`src/rtl/led_rate_ctrl.sv`:
```
// Speed-select front end for the LED sequencer: debounced up/down keys step a
// 3-bit level that sets the period of a 50%-duty slow clock and its rising-edge tick.
module led_rate_ctrl #(
  parameter int CLK_HZ      = 50_000_000,
  parameter int DB_CYCLES   = 1_000_000,
  parameter int RESET_LEVEL = 2
) (
  input  logic       clk,
  input  logic       rst,
  input  logic       key_up_n,
  input  logic       key_dn_n,
  output logic [2:0] level,
  output logic       clk_out,
  output logic       tick
);

  localparam int              CNT_W      = $clog2(CLK_HZ / 2);
  localparam int              DB_W       = $clog2(DB_CYCLES);
  localparam logic [DB_W-1:0] DB_LAST    = DB_W'(DB_CYCLES - 1);
  localparam logic [2:0]      LEVEL_INIT = 3'(RESET_LEVEL);

  function automatic logic [2:0] step_level(input logic [2:0] lv,
                                            input logic up, input logic dn);
    step_level = lv;
    if (up && !dn && lv != 3'd7)
      step_level = lv + 3'd1;
    else if (dn && !up && lv != 3'd0)
      step_level = lv - 3'd1;
  endfunction

  function automatic logic [CNT_W-1:0] half_last(input logic [2:0] lv);
    half_last = CNT_W'((CLK_HZ >> (int'(lv) + 1)) - 1);
  endfunction

  // Bit 0 is the up key, bit 1 the down key throughout.
  logic [1:0]      key_raw;
  logic [1:0]      sync_p0, sync_p1;
  logic [1:0]      stable, stable_d, press;
  logic [DB_W-1:0] db_cnt [2];
  logic [CNT_W-1:0] cnt;
  logic [2:0]      level_nxt;
  logic            level_chg;

  assign key_raw = {key_dn_n, key_up_n};

  // Stage p0/p1: two-flop synchroniser, the only consumer of the raw keys
  always_ff @(posedge clk or posedge rst) begin
    if (rst) begin
      sync_p0 <= 2'b11;
      sync_p1 <= 2'b11;
    end else begin
      sync_p0 <= key_raw;
      sync_p1 <= sync_p0;
    end
  end

  // Debounce and press detect
  always_ff @(posedge clk or posedge rst) begin
    if (rst) begin
      stable   <= 2'b11;
      stable_d <= 2'b11;
      press    <= 2'b00;
      for (int i = 0; i < 2; i++)
        db_cnt[i] <= '0;
    end else begin
      for (int i = 0; i < 2; i++) begin
        if (sync_p1[i] == stable[i]) begin
          db_cnt[i] <= '0;
        end else if (db_cnt[i] == DB_LAST) begin
          stable[i] <= sync_p1[i];
          db_cnt[i] <= '0;
        end else begin
          db_cnt[i] <= db_cnt[i] + DB_W'(1);
        end
      end
      stable_d <= stable;
      press    <= stable_d & ~stable;
    end
  end

  assign level_nxt = step_level(level, press[0], press[1]);
  assign level_chg = (level_nxt != level);

  // Level register and rate generator; a level change restarts the half period
  always_ff @(posedge clk or posedge rst) begin
    if (rst) begin
      level   <= LEVEL_INIT;
      cnt     <= '0;
      clk_out <= 1'b0;
      tick    <= 1'b0;
    end else begin
      level <= level_nxt;
      if (level_chg) begin
        cnt  <= '0;
        tick <= 1'b0;
      end else if (cnt == half_last(level)) begin
        cnt     <= '0;
        clk_out <= ~clk_out;
        tick    <= ~clk_out;
      end else begin
        cnt  <= cnt + CNT_W'(1);
        tick <= 1'b0;
      end
    end
  end

endmodule

```
`config.mk`:
```
export PLATFORM = ihp-sg13g2
export DESIGN_NAME = led_rate_ctrl
export DESIGN_NICKNAME = d
export VERILOG_FILES = /design/src/rtl/led_rate_ctrl.sv
export SDC_FILE = /design/constraint.sdc
export NUM_CORES = 1
export LEC_CHECK = 0
export BUFFER_PORTS_ARGS = -buffer_cell sg13g2_buf_2
export CORE_MARGIN = 20
export CORE_UTILIZATION = 55
export CTS_BUF_LIST = sg13g2_buf_4
export DETAILED_ROUTE_END_ITERATION = 7
export MAX_ROUTING_LAYER = Metal4
export PLACE_DENSITY = 0.74
export SLEW_MARGIN = 20
export SYNTH_ARGS = -nofsm -noshare
export SYNTH_HDL_FRONTEND = slang
export SYNTH_SLANG_ARGS = --single-unit
```
`constraint.sdc`:
```
create_clock -name clk -period 3.6 [get_ports clk]
set_clock_uncertainty 0.05 [all_clocks]
set_input_delay 0.36 -clock clk [delete_from_list [all_inputs] [get_ports clk]]
set_output_delay 0.36 -clock clk [all_outputs]
set_load 0.02 [all_outputs]
```
# After elaboration in Yosys (flattened, before gate mapping)
# Index checks and enable logic that the tools add are counted.
[word_totals] regBits=80 output_inout_bits=5
[classes] n_mux=10 shift=1 n_eq_ne=7 bitwise_logic=6 addsub=7 reduce_logical=10
[ops] op="$mux 20" n=4
[ops] op="$mux 25" n=2
[ops] op="$add 20x1->20 const B" n=2
[ops] op="$eq 20x20->1 const B" n=2
[ops] op="$shr 26x4->25 const A" n=1
[ops] op="$add 25x1->25 const B" n=1
[ops] op="$eq 25x25->1" n=1
[ops] op="$sub 25x2->25 const B" n=1
[ops] op="$mux 3" n=2
[ops] op="$reduce_and 2->1" n=3
[ops] op="$add 3x1->4 const B" n=1
[ops] op="$logic_and 1x1->1" n=4
[ops] op="$not 1->1" n=4
[ops] op="$add 3x1->3 const B" n=1
[ops] op="$ne 3x3->1" n=1
[ops] op="$ne 3x3->1 const B" n=1
[ops] op="$reduce_bool 3->1" n=1
[ops] op="$sub 3x1->3 const B" n=1
[ops] op="$and 2x2->2" n=1
[ops] op="$eq 1x1->1" n=2
[ops] op="$logic_not 1->1" n=2
[ops] op="$mux 1" n=2
[ops] op="$not 2->2" n=1

# Logic depth before layout (Yosys ltp)
# Gate-level depths: netlist of the first run.
[depth] ltp_word=8 depth_mapped=11 mapped_depth_nobuf=7

# Least setup slack after synthesis of the first run
# OpenSTA, ideal clock, no wires.
[synth_timing] path_type="flip-flop to flip-flop" start="reg level[2]" end="reg cnt[8]" setup_ns=0.119 path_stages_with_launch=11 slack_ns=2.074 required_time_ns=3.431 arrival_time_ns=1.357 path_buffers=3 path_cell_list="dfrbpq_1 > buf_2 > xor2_1 > mux2_1 > a22oi_1 > nand3b_1 > or3_1 > o21ai_1 > buf_2 > buf_4 > nor2_1"
[synth_via] elab_chain_cells=6 elab_cells_between_ends=15 classes_between="add/sub: 4; eq/ne: 3; shift: 1; mux: 4; reduce/logical: 3"
[synth_rtl] item="from (decl)" line="12" text="output logic [2:0] level,"
[synth_rtl] item="from (signal assigned)" line="92" text="level <= level_nxt;"
[synth_rtl] item="$add 3x1->4 / $reduce_bool 3->1 (equally long branches)" line="32, 27"
[synth_rtl] item="$shr 26x4->25 / $logic_and 1x1->1 (equally long branches)" line="32, 27"
[synth_rtl] item="$sub 25x2->25 / $mux 3 (equally long branches)" line="32, 27"
[synth_rtl] item="$eq 25x25->1 / $mux 3 (equally long branches)" line="96, 25"
[synth_rtl] item="$mux 25 / $ne 3x3->1 (equally long branches)" line="96, 82"
[synth_rtl] item="$mux 25 (*)" line="93" text="if (level_chg) begin"
[synth_rtl] item="to (signal assigned)" line="101" text="cnt <= cnt + CNT_W'(1);"
[synth_rtl] item="to (decl)" line="40" text="logic [CNT_W-1:0] cnt;"
# Every way passes the cells marked *; elsewhere a longest branch is shown, timed or not.
# A chain may end at the register's enable or synchronous reset.

# Worst setup path in the final report of the first run
[layout_timing] start="reg level[1]" end="reg cnt[7]"
# Same word-level chain as after synthesis.

==> results of run 1 <==
-- state kept, by name, indices dropped and copies added, names as in the netlist --
register  flops
cnt          25
sync_p0       2
level         3
tick          1
clk_out       1
stable_d      2
sync_p1       2
stable        2
press         2
db_cnt       40
-- cell usage after synthesis (all sizes together) --
master  number  area share (%)
a21o         3            0.48
a21oi       11             1.3
a221oi       5            0.92
a22oi        7            0.96
and2         6            0.69
and3         6            0.96
and4         8             1.5
buf         35             4.2
dfrbpq      80              50
inv         25             1.7
mux2         5             1.1
nand2       27             2.5
nand2b      14             1.6
nand3       19             2.2
nand3b       3            0.48
nand4       14             1.9
nor2        73             6.8
nor2b       17             2.0
nor3         9             1.1
nor4        12             1.9
o21ai       19             2.2
or2          9             1.0
or3          2            0.32
xnor2       41             7.5
xor2        27             5.0
-- stage by stage --
step	instance area (um2)	utilization, %
2_1_floorplan	7910	-
3_3_place_gp	7850	56.1
3_5_place_dp	7850	56.1
4_1_cts	8100	57.8
5_1_grt	8100	57.8
6_report	8100	57.8
-- worst paths after layout --
kind	startpoint	end	slack, ns	cells after the start
max	level[1]	cnt[7]	1.20	11
min	key_up_n	sync_p0[0]	0.14	2
max reg2reg	level[1]	cnt[7]	1.20	11
min reg2reg	sync_p0[1]	sync_p1[1]	0.15	0
max in group asynchronous	rst	cnt[20]	2.17	6
min in group asynchronous	rst	db_cnt[10]	0.36	2
-- power groups by stage --
stage / clock network (W) / registers (W) / logic, W
CTS: 0.000366 / 0.00120 / 0.0000250
finish: 0.000354 / 0.00120 / 0.0000244
floorplan: 0 / 0.00122 / 0.0000167
detailed placement: 0 / 0.00122 / 0.0000249
global route: 0.000397 / 0.00120 / 0.0000276
global placement: 0 / 0.00122 / 0.0000242
-- per-layer routing --
| metal | vias up | track usage, % |
|---|---|---|
| Metal5 | - | - |
| Metal1 | 1676 | - |
| Metal3 | 44 | 9.42 |
| Metal2 | 1405 | 15.5 |
| Metal4 | 0 | 0 |
-- cells by family (layout without fill, tap and decap cells) --
family | Yosys count | after routing | share of synthesized area, %
and+or+nand+nor | 219 | 219 | 25.0
DFF | 80 | 80 | 49.6
xor gates and xnor gates | 68 | 68 | 12.5
buffers and inverters | 60 | 79 | 5.97
AOI/OAI and AO/OA | 45 | 45 | 5.80
muxes | 5 | 5 | 1.15
-- cell type report --
type | count | area, um2
Timing Repair Buffer | 37 | 283
Sequential cell | 80 | 3920
Inverter | 25 | 136
Fill cell | 736 | 5900
Clock buffer | 17 | 247
Multi-Input combinational cell | 337 | 3520
-- worst reg2reg max path, stage delays in order (launching register included) --
cell and delay [ns]:
dfrbpq_1 0.25, buf_1 0.18, buf_1 0.19, xor2_1 0.22, mux2_1 0.20, a22oi_1 0.11, nand3b_1 0.13, or3_1 0.16
o21ai_1 0.30, buf_1 0.22, buf_1 0.20, nor2_1 0.07
==> out/summary.txt, run 1 <==
slowest cell on the critical path = o21ai_1
Detailed Routing Iterations Pass 1 = 6
WL Metal2 = 6270 um
setup repair after global routing missed its margin = no
CTS resizes = 0
max_cap viols = 0
routed wl Metal4 = 121 um
Max Buffers Root-to-Sink = 2
Post-Syn Area per Cell = 16.6 um2
Root Driver = buf_4
commonest non-fill, non-tap cell in the layout = dfrbpq_1
Worst-path clk slew = 0.04 ns
setup bufs post-CTS = 0
crit path launch type = register
Max Slew Vio Count = 0
vias in the first global route = 3178
share of cells above drive strength 1 = 6.65%
Mapped Nets = 481
Clk pwr share = 22.4%
antenna fix cells = 0
Flop pwr share = 76.1%
first-pass GRT wire length = 18400 um
hold_buf cts = 0
n_taps = 0
antenna violations before repair = 0
worst setup path category = register to register
worst setup margin = 1.20 ns
Final Hold Viols = 0
max layer used = Metal4
I/O pins = 9
Clock Sinks = 80
Mapped Area = 0.00791 mm2
Critical Path AT = 2.50 ns
Int Power = 0.00138 W
worst endpoint required time = 3.71 ns
static leakage = 404 nW
pins over their fanout limit = 1
setup_tns = 0 ns
IO buf count = 8
switching share of power = 12.8%
Metal3 wire length = 4620 um
DRT Wirelength = 11000 um
Final Net Count = 502
core box area = 0.0140 mm2
Setup-failing EPs final = 0
switching pwr = 0.000203 W
Worst-Margin Slew = 0.412 ns
dpl cells = 479
H-tree Lvls = 4
Comb power frac = 1.5%
Clock Latency Late Sink = 0.28 ns
failing checks = max-fanout violations
die width = 160 um
most frequent cells in the layout = dfrbpq_1, nor2_1, xnor2_1
status = complete, but fails checks
Vias/cell = 6.30
# rows = 31
Worst path most repeated cell = buf_1
HP Class = input port to register
initial core utilization = 56.5%
Layout area overhead = 2.46%
CTS buffer count = 17
power density over the cells = 195 mW/mm2
critical path endpoint category = register
largest net degree at the start of global routing = 17
# DRC = 0
Die Height = 160 um
Place WS = 1.28 ns
routed len/inst = 22.2 um
period utilisation layout = 66.6%
worst path cell trace = buf_1 > buf_1 > xor2_1 > mux2_1 > a22oi_1 > nand3b_1 > or3_1 > o21ai_1 > buf_1 > buf_1 > nor2_1
Worst Path Max Fanout = 8
Slew Limit Headroom = 83.6%
GRT Residual Overflow = 0
Mapped Cells = 477
synth warn = 1
fin cells = 496
worst hold slack = 0.140 ns
register area share after synthesis = 49.6%
delay-heaviest family, CP = buffers and inverters
Fmax = 417 MHz
1st-iter DRT viols = 128
hpwl dp = 8200 um
total track usage = 8.41%
die area = 0.0256 mm2
Max IR drop VDD = 2.66 mV
Yosys cell types = 34
via count = 3125
CTS tree = done
PnR Total Power = 0.00158 W
synthesized flop and latch total = 80
CP bufs+invs = 4
DRT antenna net count = 0
routability congestion estimate = 0.590
crit path time final = 2.40 ns
Worst path max stage delay = 0.30 ns
Power figures use the tool's default switching activity.
==> inputs of run 2 (changes only) <==
--- a/config.mk
+++ b/config.mk
@@ -5,13 +5,14 @@
 export SDC_FILE = /design/constraint.sdc
 export NUM_CORES = 1
 export LEC_CHECK = 0
+export ABC_AREA = 1
 export BUFFER_PORTS_ARGS = -buffer_cell sg13g2_buf_2
 export CORE_MARGIN = 20
 export CORE_UTILIZATION = 55
 export CTS_BUF_LIST = sg13g2_buf_4
 export DETAILED_ROUTE_END_ITERATION = 7
 export MAX_ROUTING_LAYER = Metal4
-export PLACE_DENSITY = 0.74
+export PLACE_DENSITY = 0.77
 export SLEW_MARGIN = 20
 export SYNTH_ARGS = -nofsm -noshare
 export SYNTH_HDL_FRONTEND = slang
==> constraint.sdc (replaced) <==
create_clock -name clk -period 2.2 [get_ports clk]
set_clock_uncertainty 0.05 [all_clocks]
set_input_delay 0.22 -clock clk [delete_from_list [all_inputs] [get_ports clk]]
set_output_delay 0.22 -clock clk [all_outputs]
set_load 0.02 [all_outputs]
==> run 2 against run 1 <==
The flow still finishes with violations (max-fanout violations). Die area fell by 7.1%. Utilization rose by 3.4 points. Hold slack improved by 0.0065 ns. Synthesized area fell by 9.5%. Wire length fell by 5.1%. Worst setup slack got worse by 0.99 ns. Clock-buffer cell count did not move. Highest routed layer unchanged.
==> out/summary.txt, run 2 <==
WL Metal2 = 5680 um (-9.4%)
most frequent cells in the layout = nor2_1, dfrbpq_1, inv_1
setup repair after global routing missed its margin = yes
hold path depth = 0 (-2)
max_cap viols = 0 (unchanged)
core box area = 0.0125 mm2 (-11%)
filler cell count = 643 (-13%)
DRT antenna net count = 0 (unchanged)
dominant synthesized flop cell = dfrbpq_1
Max Buffers Root-to-Sink = 2 (unchanged)
commonest non-fill, non-tap cell in the layout = nor2_1
worst r2r path cells = 13 (+2)
register area share after synthesis = 54.7% (+5.2 points)
Worst Path Max Fanout = 4 (-4)
GRT Residual Overflow = 0 (unchanged)
Area contributors post-synth = dfrbpq_1, nor2_1, nor3_1
Final Net Count = 519 (+3.4%)
status = complete, but fails checks
antenna fix cells = 0 (unchanged)
crit path time final = 1.99 ns (-0.407 ns)
die width = 154 um (-3.6%)
DP Area = 0.00734 mm2 (-6.6%)
Yosys cell types = 28 (-18%)
Final Hold Viols = 0 (unchanged)
finished layout cell area = 0.00764 mm2 (-5.7%)
largest registers = db_cnt: 40 flops, cnt: 25 flops, level: 3 flops
routed wl Metal4 = 454 um (+280%)
initial core utilization = 57.4% (+0.95 points)
failing checks = max-fanout violations
worst endpoint required time = 2.31 ns (-1.40 ns)
n_taps = 0 (unchanged)
Detailed Routing Iterations Pass 1 = 4 (-2)
total track usage = 8.93% (+0.52 points)
I/O pins = 9 (unchanged)
most frequent cell after synthesis = nor2_1
synth warn = 1 (unchanged)
Largest register FFs = 40 (unchanged)
fin cells = 513 (+3.4%)
routed len/inst = 20.4 um (-8.3%)
routability congestion estimate = 0.668 (+13%)
synthesized flop and latch total = 80 (unchanged)
hold wc startpoint = sync_p0[1]
H-tree Lvls = 4 (unchanged)
Max Slew Vio Count = 0 (unchanged)
Slew Limit Headroom = 88.6% (+5.0 points)
Setup-failing EPs final = 0 (unchanged)
power density over the cells = 339 mW/mm2 (+73%)
die area = 0.0237 mm2 (-7.1%)
vias in the first global route = 3217 (+1.2%)
CTS tree = done
pins over their fanout limit = 1 (unchanged)
PnR Total Power = 0.00259 W (+63%)
Worst R2R Start = db_cnt[0]
1st-iter DRT viols = 172 (+34%)
FF-to-FF End = db_cnt[19]
share of cells above drive strength 1 = 9.55% (+2.9 points)
Clock Latency Late Sink = 0.29 ns (about the same)
Post-Syn Area per Cell = 15.2 um2 (-8.3%)
dpl cells = 494 (+3.1%)
# rows = 29 (-6.5%)
period utilisation layout = 90.4% (+24 points)
top cell type by total area after synthesis = dfrbpq_1
setup bufs post-CTS = 0 (unchanged)
Metal3 wire length = 4310 um (-6.7%)
CTS buffer count = 17 (unchanged)
Worst-Margin Slew = 0.285 ns (-0.127 ns)
HP Class = register to register
Vias/cell = 6.20 (-1.6%)
hpwl dp = 8050 um (-1.8%)
Fmax = 503 MHz (+20%)
static leakage = 334 nW (-17%)
Root Driver = buf_4
IO buf count = 8 (unchanged)
worst reg2reg setup slack = 0.21 ns (-0.99 ns)
critical path endpoint category = register
Clock Sinks = 80 (unchanged)
first-pass GRT wire length = 17900 um (-2.5%)
Mapped Area = 0.00716 mm2 (-9.5%)
Worst-path clk slew = 0.04 ns (about the same)
crit path launch type = register
worst setup path category = register to register
# DRC = 0 (unchanged)
Largest Register = db_cnt
DRT Wirelength = 10500 um (-5.1%)
Mapped Cells = 471 (-1.3%)
Layout area overhead = 6.69%
via count = 3182 (+1.8%)
Max IR drop VDD = 6.04 mV (+130%)
Die Height = 154 um (-3.6%)
most common library cells after synthesis = nor2_1, dfrbpq_1, inv_1, nor3_1, nand2_1
Mapped Nets = 475 (-1.2%)
Critical Path AT = 2.10 ns (-0.40 ns)
Yosys top cell area share = 54.7% (+5.2 points)
largest net degree at the start of global routing = 17 (unchanged)
WHS Endpoint = sync_p1[1]
antenna violations before repair = 0 (unchanged)
[run 2: cell count changes after synthesis, moves of 9 or more]
cell	delta
xnor2_1	-36
buf_1	-12
nor2_1	+20
or2_1	-9
nand2_1	+15
inv_1	+51
nor3_1	+57
nand2b_1	-11
xor2_1	-23
buf_2	-10
[run 2: timing repair]
action                                 CTS  global route
gates resized for setup                  0             5
endpoints found under the hold margin    2             0
hold buffers                             2             0
setup endpoints to repair                0            26
[run 2: worst max-delay path, cell delays in order (launching register included)]
cell and delay (ns):
dfrbpq_1 0.21, nand3_1 0.11, nor2b_1 0.14, nand2_1 0.13, nor2b_2 0.11, nand2_1 0.14
nor4_2 0.19, nand2_2 0.13, nor4_2 0.18, nand2_1 0.16, nor2_2 0.12, nand2_1 0.09
nor2b_1 0.08, nor3_1 0.05
[run 2: stage by stage]
stage | util [%] | setup TNS, ns | setup WS [ns] | hold slack (ns)
4_1_cts | 61.1 | 0 | 0.178 | 0.150
5_1_grt | 61.3 | -0.00685 | -0.00526 | 0.160
3_3_place_gp | 58.8 | 0 | 0.312 | 0.135
3_5_place_dp | 58.8 | 0 | 0.206 | 0.140
6_report | 61.3 | 0 | 0.211 | 0.147
2_1_floorplan | - | 0 | 0.334 | 0.134
[run 2: final cells by class]
cell class	instances	area [um2]	area share, %
Multi-Input combinational cell	308	2790	36.6
Sequential cell	80	3920	51.3
Timing Repair Buffer	31	258	3.37
Clock buffer	17	247	3.23
Inverter	77	421	5.51
[run 2: worst max path at each step]
stage | startpoint | end | slack (ns) | depth (start not counted)
6_report | db_cnt[0] | db_cnt[19] | 0.21 | 13
5_1_grt | db_cnt[0] | db_cnt[19] | -0.005 | 13
4_1_cts | db_cnt[0] | db_cnt[19] | 0.18 | 13
3_5_place_dp | db_cnt[0] | db_cnt[19] | 0.21 | 13
3_3_place_gp | cnt[3] | cnt[24] | 0.31 | 11
2_1_floorplan | rst | clk_out | 0.33 | 1
[run 2: where the power goes]
part,switching (W),internal [W],total (W)
combinational,0.0000292,0.0000113,0.0000406
clock,0.000299,0.000281,0.000580
sequential,0.00000410,0.00196,0.00197
total,0.000332,0.00226,0.00259
[run 2: cells by family (layout without fill, tap and decap cells)]
group,count (synthesis),count (layout),synth area share (%)
mux,2,2,0.507
buf+inv,83,125,6.54
xor+xnor,9,9,1.82
compound gates,33,33,4.33
flops,80,80,54.7
simple gates,264,264,32.1
[run 2: per-layer routing]
metal   vias up  part of all wire, %  GRT usage [%]
Metal1     1679                    -              -
Metal2     1411                   54           16.4
Metal3       92                   41           9.69
Metal4        0                  4.3          0.426
Metal5        -                    0              -
==> inputs of run 3 (changes only) <==
--- a/config.mk
+++ b/config.mk
@@ -8,11 +8,10 @@
 export ABC_AREA = 1
 export BUFFER_PORTS_ARGS = -buffer_cell sg13g2_buf_2
 export CORE_MARGIN = 20
-export CORE_UTILIZATION = 55
+export CORE_UTILIZATION = 40
 export CTS_BUF_LIST = sg13g2_buf_4
 export DETAILED_ROUTE_END_ITERATION = 7
 export MAX_ROUTING_LAYER = Metal4
-export PLACE_DENSITY = 0.77
 export SLEW_MARGIN = 20
 export SYNTH_ARGS = -nofsm -noshare
 export SYNTH_HDL_FRONTEND = slang
==> run 3 against run 2 <==
The run still ends with max-fanout violations unresolved. Clock power grew 2%. Critical path depth stayed put. Final area grew 0.48%. Power grew 0.42%. Combinational power increased by 2%. Flip-flop and latch count did not move. Sequential power is essentially flat. Fmax is essentially flat. Via count is 2.9% lower. Worst setup slack gained 0.00077 ns. First-iteration DRC count decreased by 30%. Largest cell class unchanged.
==> out/summary.txt, run 3 (synthesized netlist as in run 2, its figures left out) <==
Layout area overhead = 7.20%
antenna fix cells = 0 (unchanged)
crit path time final = 1.99 ns (-0.000769 ns)
worst r2r path cells = 13 (unchanged)
power density over the cells = 339 mW/mm2 (about the same)
n_taps = 0 (unchanged)
antenna violations before repair = 0 (unchanged)
Vias/cell = 5.94 (-4.2%)
H-tree Lvls = 4 (unchanged)
status = complete, but fails checks
failing checks = max-fanout violations
Clock Sinks = 80 (unchanged)
DRT Wirelength = 10500 um (+0.27%)
total track usage = 6.77% (-2.2 points)
worst setup path category = register to register
CTS buffer count = 17 (unchanged)
Largest register FFs = 40 (unchanged)
PnR Total Power = 0.00260 W (+0.42%)
die width = 174 um (+13%)
hold path depth = 0 (unchanged)
period utilisation layout = 90.4% (about the same)
multi-input logic area = 0.00278 mm2 (-0.65%)
GRT Residual Overflow = 0 (unchanged)
worst endpoint required time = 2.32 ns (about the same)
Largest Register = db_cnt
core box area = 0.0171 mm2 (+38%)
I/O pins = 9 (unchanged)
static leakage = 611 nW (+83%)
switching pwr = 0.000343 W (+3.3%)
Clock Latency Late Sink = 0.28 ns (about the same)
Comb power frac = 1.6% (about the same)
setup_tns = 0 ns (unchanged)
Max Slew Vio Count = 0 (unchanged)
largest registers = db_cnt: 40 flops, cnt: 25 flops, level: 3 flops
crit path launch type = register
hpwl dp = 7980 um (-0.87%)
final core occ = 44.8% (-17 points)
setup repair after global routing missed its margin = no
most frequent cells in the layout = nor2_1, dfrbpq_1, inv_1
Setup-failing EPs final = 0 (unchanged)
HP Class = register to register
Die Height = 174 um (+13%)
initial core utilization = 41.7% (-16 points)
commonest non-fill, non-tap cell in the layout = nor2_1
die area = 0.0302 mm2 (+27%)
Critical Path AT = 2.10 ns (about the same)
critical path endpoint category = register
DRT antenna net count = 0 (unchanged)
worst setup margin = 0.211 ns (+0.000769 ns)
FF/Latch Area = 0.00392 mm2 (unchanged)
filler cell count = 1063 (+65%)
Worst-path clk slew = 0.04 ns (about the same)
# rows = 34 (+17%)
Worst-Margin Slew = 0.263 ns (-0.0224 ns)
Worst Path Max Fanout = 8 (+4)
# DRC = 0 (unchanged)
via count = 3090 (-2.9%)
Max IR drop VDD = 4.19 mV (-31%)
1st-iter DRT viols = 121 (-30%)
Int Power = 0.00226 W (about the same)
share of cells above drive strength 1 = 9.04% (-0.51 points)
CTS tree = done
Flop pwr share = 75.7% (-0.3 points)
Max Buffers Root-to-Sink = 2 (unchanged)
Final Net Count = 526 (+1.3%)
largest net degree at the start of global routing = 17 (unchanged)
Clk pwr share = 22.7% (+0.3 points)
max_cap viols = 0 (unchanged)
Slew Limit Headroom = 89.5% (+0.89 points)
Root Driver = buf_4
Place WS = 0.0779 ns (-0.128 ns)
switching share of power = 13.2% (+0.37 points)
Fmax = 503 MHz (about the same)
pins over their fanout limit = 1 (unchanged)
first-pass GRT wire length = 17400 um (-3.0%)
routed len/inst = 20.2 um (-1.1%)
vias in the first global route = 3108 (-3.4%)
Detailed Routing Iterations Pass 1 = 4 (unchanged)
Final Hold Viols = 0 (unchanged)
routability congestion estimate = 0.598 (-11%)
IO buf count = 8 (unchanged)
-- run 3: cell types whose count changed in the layout (fill, tap and decap cells not counted), sizes merged --
cell	change
buf	+7
-- run 3: per-stage QoR --
stage	std cells	instance area, um2	hold slack [ns]
finish	520	7670	0.146
floorplan	471	7160	0.134
global route	520	7670	0.150
CTS	515	7630	0.146
global placement	496	7350	0.135
detailed placement	496	7350	0.134
-- run 3: per-layer routing --
| layer | up-vias | track usage, % | part of all wire [%] | wire, um |
|---|---|---|---|---|
| Metal2 | 1347 | 11.9 | 53 | 5570 |
| Metal1 | 1684 | - | - | - |
| Metal3 | 59 | 8.00 | 45 | 4670 |
| Metal5 | - | - | 0 | 0 |
| Metal4 | 0 | 0.0597 | 2.2 | 233 |
-- run 3: power by group through the flow --
stage	Clock (W)	Sequential (W)	Combinational [W]
global placement	0	0.00199	0.0000391
global route	0.000657	0.00196	0.0000466
detailed placement	0	0.00199	0.0000402
CTS	0.000607	0.00197	0.0000426
finish	0.000591	0.00197	0.0000414
floorplan	0	0.00200	0.0000246
-- run 3: timing repair --
action	CTS	global route
gates resized for setup	0	1
setup buffers	0	5
endpoints found under the setup margin	0	24
hold buffers	2	0
hold endpoints to repair	2	0
-- run 3: cell type report --
type                       count  share of cell area [%]
sequential                    80                    51.1
inverter                      77                    5.48
clock buffer                  17                    3.22
multi-input combinational    308                    36.2
timing repair buffer          38                    4.07
-- run 3: worst max-delay path, stage by stage, from the launching register on --
cell	delay, ns
dfrbpq_1	0.24
inv_1	0.12
nor2_1	0.12
inv_1	0.09
nor2_1	0.19
inv_1	0.15
nand3_1	0.07
nand4_1	0.11
nor4_1	0.15
nand4_1	0.15
buf_2	0.11
nand2_2	0.08
buf_1	0.18
nor3_1	0.07
-- run 3: path summary, 6_finish.rpt --
check | startpoint | end | slack [ns]
setup / recovery | level[1] | cnt[8] | 0.21
hold / removal | sync_p0[1] | sync_p1[1] | 0.15
setup reg to reg | level[1] | cnt[8] | 0.21
hold reg to reg | sync_p0[1] | sync_p1[1] | 0.15
max in group asynchronous | rst | cnt[3] | 1.39
min in group asynchronous | rst | db_cnt[18] | 0.18
